`src/rtl/regfile_wb_arbiter_if.sv`:
```
// Writeback requester bus: per-requester valid/rd/rdv with a one-hot ready back.
interface regfile_wb_arbiter_if #(
  parameter int unsigned NUM_REQ = 3,
  parameter int unsigned XLEN    = 32
);
  logic [NUM_REQ-1:0]      req_valid;
  logic [5*NUM_REQ-1:0]    req_rd;
  logic [XLEN*NUM_REQ-1:0] req_rdv;
  logic [NUM_REQ-1:0]      req_ready;

  modport master (
    output req_valid,
    output req_rd,
    output req_rdv,
    input  req_ready
  );

  modport slave (
    input  req_valid,
    input  req_rd,
    input  req_rdv,
    output req_ready
  );
endinterface

```
`src/rtl/regfile_wb_arbiter.sv`:
```
// Arbitrates NUM_REQ writeback requesters onto the register file write port.
// Define WB_ARB_ROUND_ROBIN_EN for round-robin; otherwise fixed priority (index 0 wins).
module regfile_wb_arbiter #(
  parameter int unsigned NUM_REQ = 3,
  parameter int unsigned XLEN    = 32
) (
  input  logic                clk,
  input  logic                rst_n,
  regfile_wb_arbiter_if.slave req,
  output logic [4:0]          rd,
  output logic [XLEN-1:0]     rdv,
  output logic                reg_wen,
  output logic [2:0]          grant_id,
  output logic [31:0]         pending_mask
);

  logic [7:0]      valid_pad;
  logic            gnt_found;
  logic [2:0]      gnt_idx;
  logic [4:0]      sel_rd;
  logic [XLEN-1:0] sel_rdv;

  logic [4:0]      rd_q;
  logic [XLEN-1:0] rdv_q;
  logic            reg_wen_q;
  logic [2:0]      grant_id_q;

  always_comb begin
    valid_pad                = '0;
    valid_pad[NUM_REQ-1:0]   = req.req_valid;
  end

`ifdef WB_ARB_ROUND_ROBIN_EN
  logic [2:0] ptr_q;
  logic [2:0] ptr_d;
  logic [3:0] cand;

  // Search upward from ptr_q, wrapping at NUM_REQ; first valid index wins.
  always_comb begin
    gnt_found = 1'b0;
    gnt_idx   = '0;
    cand      = '0;
    for (int k = 0; k < NUM_REQ; k++) begin
      cand = 4'(ptr_q) + 4'(k);
      if (cand >= 4'(NUM_REQ)) cand = cand - 4'(NUM_REQ);
      if (!gnt_found && valid_pad[cand[2:0]]) begin
        gnt_found = 1'b1;
        gnt_idx   = cand[2:0];
      end
    end
  end

  always_comb begin
    ptr_d = ptr_q;
    if (gnt_found) ptr_d = (gnt_idx == 3'(NUM_REQ - 1)) ? 3'd0 : gnt_idx + 3'd1;
  end

  always_ff @(posedge clk or negedge rst_n) begin
    if (!rst_n) ptr_q <= '0;
    else        ptr_q <= ptr_d;
  end
`else
  always_comb begin
    gnt_found = 1'b0;
    gnt_idx   = '0;
    for (int i = 0; i < NUM_REQ; i++) begin
      if (!gnt_found && valid_pad[i]) begin
        gnt_found = 1'b1;
        gnt_idx   = 3'(i);
      end
    end
  end
`endif

  // Ready is gated by rst_n so no handshake can complete while in reset.
  always_comb begin
    req.req_ready = '0;
    sel_rd        = '0;
    sel_rdv       = '0;
    for (int i = 0; i < NUM_REQ; i++) begin
      if (gnt_idx == 3'(i)) begin
        req.req_ready[i] = rst_n & gnt_found;
        sel_rd           = req.req_rd[5*i +: 5];
        sel_rdv          = req.req_rdv[XLEN*i +: XLEN];
      end
    end
  end

  always_comb begin
    pending_mask = '0;
    for (int i = 0; i < NUM_REQ; i++) begin
      if (req.req_valid[i] && !req.req_ready[i]) pending_mask[req.req_rd[5*i +: 5]] = 1'b1;
    end
    pending_mask[0] = 1'b0;
  end

  // rd/rdv/grant_id hold when idle; x0 writes load but keep reg_wen low.
  always_ff @(posedge clk or negedge rst_n) begin
    if (!rst_n) begin
      rd_q       <= '0;
      rdv_q      <= '0;
      reg_wen_q  <= 1'b0;
      grant_id_q <= '0;
    end else if (gnt_found) begin
      rd_q       <= sel_rd;
      rdv_q      <= sel_rdv;
      reg_wen_q  <= (sel_rd != 5'd0);
      grant_id_q <= gnt_idx;
    end else begin
      reg_wen_q  <= 1'b0;
    end
  end

  assign rd       = rd_q;
  assign rdv      = rdv_q;
  assign reg_wen  = reg_wen_q;
  assign grant_id = grant_id_q;

endmodule
```
`src/flat_wrapper.sv`:
```
// flat-port wrapper written by rule: the top's interface ports become plain ports
module regfile_wb_arbiter_flat 
#(
  parameter int unsigned NUM_REQ = 3,
  parameter int unsigned XLEN    = 32
)
  (clk, rst_n, rd, rdv, reg_wen, grant_id, pending_mask, req_req_valid, req_req_rd, req_req_rdv, req_req_ready);
  regfile_wb_arbiter_if #(.NUM_REQ(NUM_REQ), .XLEN(XLEN)) req_i ();
  input  logic clk;
  input  logic rst_n;
  output logic [4:0] rd;
  output logic [XLEN-1:0] rdv;
  output logic reg_wen;
  output logic [2:0] grant_id;
  output logic [31:0] pending_mask;
  input wire logic [$bits(req_i.req_valid)-1:0] req_req_valid;
  input wire logic [$bits(req_i.req_rd)-1:0] req_req_rd;
  input wire logic [$bits(req_i.req_rdv)-1:0] req_req_rdv;
  output wire logic [$bits(req_i.req_ready)-1:0] req_req_ready;
  assign req_i.req_valid = req_req_valid;
  assign req_i.req_rd = req_req_rd;
  assign req_i.req_rdv = req_req_rdv;
  assign req_req_ready = req_i.req_ready;
  regfile_wb_arbiter #(.NUM_REQ(NUM_REQ), .XLEN(XLEN)) u_core (.clk(clk), .rst_n(rst_n), .req(req_i), .rd(rd), .rdv(rdv), .reg_wen(reg_wen), .grant_id(grant_id), .pending_mask(pending_mask));
endmodule
```
`config.mk`:
```
export PLATFORM = asap7
export DESIGN_NAME = regfile_wb_arbiter_flat
export DESIGN_NICKNAME = d
export VERILOG_FILES = /design/src/rtl/regfile_wb_arbiter_if.sv /design/src/rtl/regfile_wb_arbiter.sv /design/src/flat_wrapper.sv
export SDC_FILE = /design/constraint.sdc
export NUM_CORES = 1
export LEC_CHECK = 0
export BUFFER_PORTS_ARGS = -buffer_cell BUFx2_ASAP7_75t_R
export CAP_MARGIN = 20
export CORE_MARGIN = 1.5
export CORE_UTILIZATION = 40
export CORNER = BC
export DETAILED_ROUTE_END_ITERATION = 7
export GPL_TIMING_DRIVEN = 0
export HOLD_SLACK_MARGIN = 8.0
export PLACE_DENSITY_LB_ADDON = 0.05
export SLEW_MARGIN = 15
export SYNTH_ARGS = -nofsm -noshare
export SYNTH_HDL_FRONTEND = slang
export SYNTH_SLANG_ARGS = --single-unit
```
`constraint.sdc`:
```
# times in ps, capacitances in fF
create_clock -name clk -period 120 [get_ports clk]
set_input_delay 12 -clock clk [delete_from_list [all_inputs] [get_ports clk]]
set_output_delay 12 -clock clk [all_outputs]
set_load 1 [all_outputs]
```
==> results by group <==
Run status
  • Status: finished, violations left
  • Failing checks: negative setup slack

Detailed routing
  • Post-Route WL: 1633 um
  • Post-route antenna net violation count: 0
  • Pre-antenna DRT Iters: 4
  • DR iter-0 viols: 111
  • Vias: 5210
  • # DRC: 0
  • Vias per cell: 6.688
  • Routed len/inst: 2.096 um

Critical path
  • Critical path class: in2out
  • Crit-path leading delay family: simple AND/OR/NAND/NOR gates
  • Crit path launch type: primary input
  • Max stage delay cell, worst path: AO222x2
  • Crit-path max FO: 4
  • Cell count of the worst reg-to-reg path: 4
  • Crit end category: output pin
  • Crit path largest cell delay: 30 ps
  • R2R Path Start: u_core.rdv[31]
  • R2r setup slk: 20 ps
  • Critical path arrival: 141 ps
  • Crit-path cells: BUFx12f, BUFx12f, NOR2x2, NAND2x2, AND3x4, AND3x4, AO222x2, BUFx3
  • WP data required: 108 ps
  • Worst path bufs/invs: 3
  • Terminus of the critical flop-to-flop path: u_core.rdv[31]

Yosys
  • Synth top area share: 0.3491
  • Area leader, netlist: DFFASRHQNx1
  • Synthesized area per cell: 0.1320 um^2
  • Syn Inst Count: 329
  • Synthesized area: 43.43 um^2
  • Async set-reset flop share out of synthesis: 1.000
  • Yosys cell types: 25
  • Synth warn: 1
  • Top FF cell, synth: DFFASRHQNx1
  • Synth area leaders: DFFASRHQNx1 (35%), AO222x2 (12%), AO221x1 (11%)
  • Number of synthesized register bits: 40
  • Register area share after synthesis: 0.3491

Power
  • Max IR drop VDD: 0.007171 V
  • Cell Pwr Density: 19350 nW/um^2
  • Power, Total: 1455 uW
  • Leakage power: 0.04124 uW

STA
  • Tightest Pin Transition: 58.61 ps
  • Min setup slack post-route: -32.80 ps
  • Fmax: 6544 MHz
  • Pins Over Slew Limit: 0
  • Final Hold Viols: 0
  • Tcrit/Tclk final: 1.273
  • Minimum clock period: 152.8 ps
  • Finish-stage setup viols: 50
  • Max-slew headroom: 0.8168
  • Clock Skews: 0 ps
  • RSZ-0062 raised after global routing: yes

Clocking
  • Clock tree sinks: 40
  • Clock Path Buffers: 2
  • Worst-path clk slew: 29 ps
  • Root Driver: BUFx2
  • Later-pin clock latency in the skew report: 40 ps
  • CTS H-Tree Depth: 2
  • CTS Buf Count: 5
  • Clock tree from TritonCTS: built

Placed design
  • PortBufs: 188
  • Area of placed instances: 61.85 um^2
  • Placer Congestion: 0.5347
  • Detailed Place HPWL: 1178 um
  • Post-placement cell count: 633

Cells and area
  • Final Non-Filler Cells: 779
  • FF+latch area: 15.16 um^2
  • # nets final: 818
  • Layout fillers: 598
  • ANT cells: 0
  • Multi-input logic area: 24.96 um^2
  • Share of cells above drive strength 1: 0.6543
  • P&R area growth vs syn: 73.21%
  • Design area: 75.23 um^2

Floorplanning
  • Core footprint: 106.4 um^2
  • FP Rows: 38
  • Initial Utilization: 0.4083
  • I/O pin count: 192
  • Die area: 180.1 um^2
  • Die W: 13.42 um
  • Die Y-Extent: 13.42 um

Global routing
  • Largest net degree at the start of global routing: 23
  • First-pass GRT wire length: 2451 um
  • Total global-route track usage: 0.1051
  • Total grt overflow: 0
  • Vias in the first global route: 5036

Min path
  • Hold WC Path Type: in2async

Run
  • Max cap viols: 0
## worst min-delay path: cells and delay by family
| kind | cells | cell delay, ps |
|---|---|---|
| buf+inv | 4 | 66 |
## sequential cells by signal (all words and copies together), names as in the netlist
name / flops
u_core.rdv: 32
u_core.rd: 5
u_core.grant_id: 2
u_core.reg_wen: 1
## final cells by class
type / count / share of cell area
timing repair buffer: 328 / 0.3393
multi-input combinational: 209 / 0.3318
inverter: 56 / 0.03353
sequential: 40 / 0.2016
clock inverter: 2 / 0.002326
clock buffer: 6 / 0.007171
tap: 76 / 0.02946
buffer: 20 / 0.03043
tie: 42 / 0.02442
## how the worst max path moves through the flow
stage | depth (start not counted) | to | start
floorplan | 5 | pending_mask[10] | req_req_valid[1]
global placement | 6 | pending_mask[12] | rst_n
detailed placement | 6 | pending_mask[12] | rst_n
CTS | 8 | pending_mask[29] | req_req_valid[0]
global route | 8 | pending_mask[29] | req_req_valid[0]
finish | 8 | pending_mask[29] | req_req_valid[0]
## cells in the mapped netlist (2+ instances only)
master,number
AO222x2,31
AO21x1,37
AO22x1,2
OA211x2,6
BUFx6f,2
DFFASRHQNx1,40
BUFx3,3
OR4x1,5
OA21x2,35
INVx1,54
OR3x1,5
BUFx2,16
AO221x1,32
AND3x1,26
NOR2x1,14
AND2x2,12
## cells by family (layout without fill, tap and decap cells)
| logic type | count (synthesis) | after routing | share of synthesized area |
|---|---|---|---|
| AO/OA/AOI/OAI | 144 | 144 | 0.4139 |
| buffers and inverters | 78 | 412 | 0.09970 |
| AND/OR/NAND/NOR | 65 | 65 | 0.1353 |
| flip-flops | 40 | 40 | 0.3491 |
| other | 2 | 42 | 0.002014 |
## placed cells by master, fill, tap and decap left out, types with 2 or more instances in the layout
| cell type | Yosys | routed |
|---|---|---|
| AND2x4 | 1 | 5 |
| AND3x4 | 0 | 6 |
| OA211x2 | 6 | 6 |
| INVx3 | 1 | 3 |
| BUFx2 | 16 | 267 |
| TIELOx1 | 1 | 2 |
| NOR2x1 | 14 | 14 |
| AND2x2 | 12 | 8 |
| AO22x1 | 2 | 2 |
| BUFx6f | 2 | 3 |
| AND3x2 | 0 | 8 |
| BUFx3 | 3 | 77 |
| TIEHIx1 | 1 | 40 |
| AO221x1 | 32 | 32 |
| OA21x2 | 35 | 35 |
| BUFx8 | 0 | 2 |
| DFFASRHQNx1 | 40 | 40 |
| OR4x1 | 5 | 5 |
| AO21x1 | 37 | 37 |
| BUFx12f | 0 | 4 |
| INVx1 | 54 | 53 |
| OR3x1 | 5 | 5 |
| AO222x2 | 31 | 31 |
| AND3x1 | 26 | 12 |
## routing by layer
layer | global-route usage | part of all wire | wire (um) | up-vias
M1 | - | - | - | 1960
M2 | 0.2064 | 0.32 | 529 | 2701
M3 | 0.2104 | 0.47 | 763 | 412
M4 | 0.03779 | 0.11 | 178 | 137
M5 | 0.06095 | 0.099 | 162 | 0
M6 | 0 | 0 | 0 | 0
M7 | 0 | 0 | 0 | -
## where the power goes
part | total (uW) | internal, uW | switching, uW
clock network | 290 | 106 | 183
registers | 485 | 468 | 16.6
logic | 681 | 400 | 281
## per-stage QoR
step                setup WS [ps]    util  hold WS, ps  setup TNS [ps]
floorplan                  -9.382       -       -4.904          -297.5
global placement           -98.98  0.5814        34.42           -3749
detailed placement         -101.6  0.5814        34.73           -3831
CTS                        -31.70  0.6993        8.093          -915.0
global route               -36.10  0.7072        10.73           -1234
finish                     -32.80  0.7072        11.83          -923.0
## timing repair
| item | in CTS | in global routing |
|---|---|---|
| setup endpoints to repair | 71 | 73 |
| resized for setup | 88 | 4 |
| setup buffers | 13 | 6 |
| hold buffers | 116 | 4 |
| pin swaps | 19 | 1 |
| hold endpoints to repair | 79 | 4 |
| gates cloned | 1 | 0 |
No activity file was read; power rests on OpenSTA's default activity.
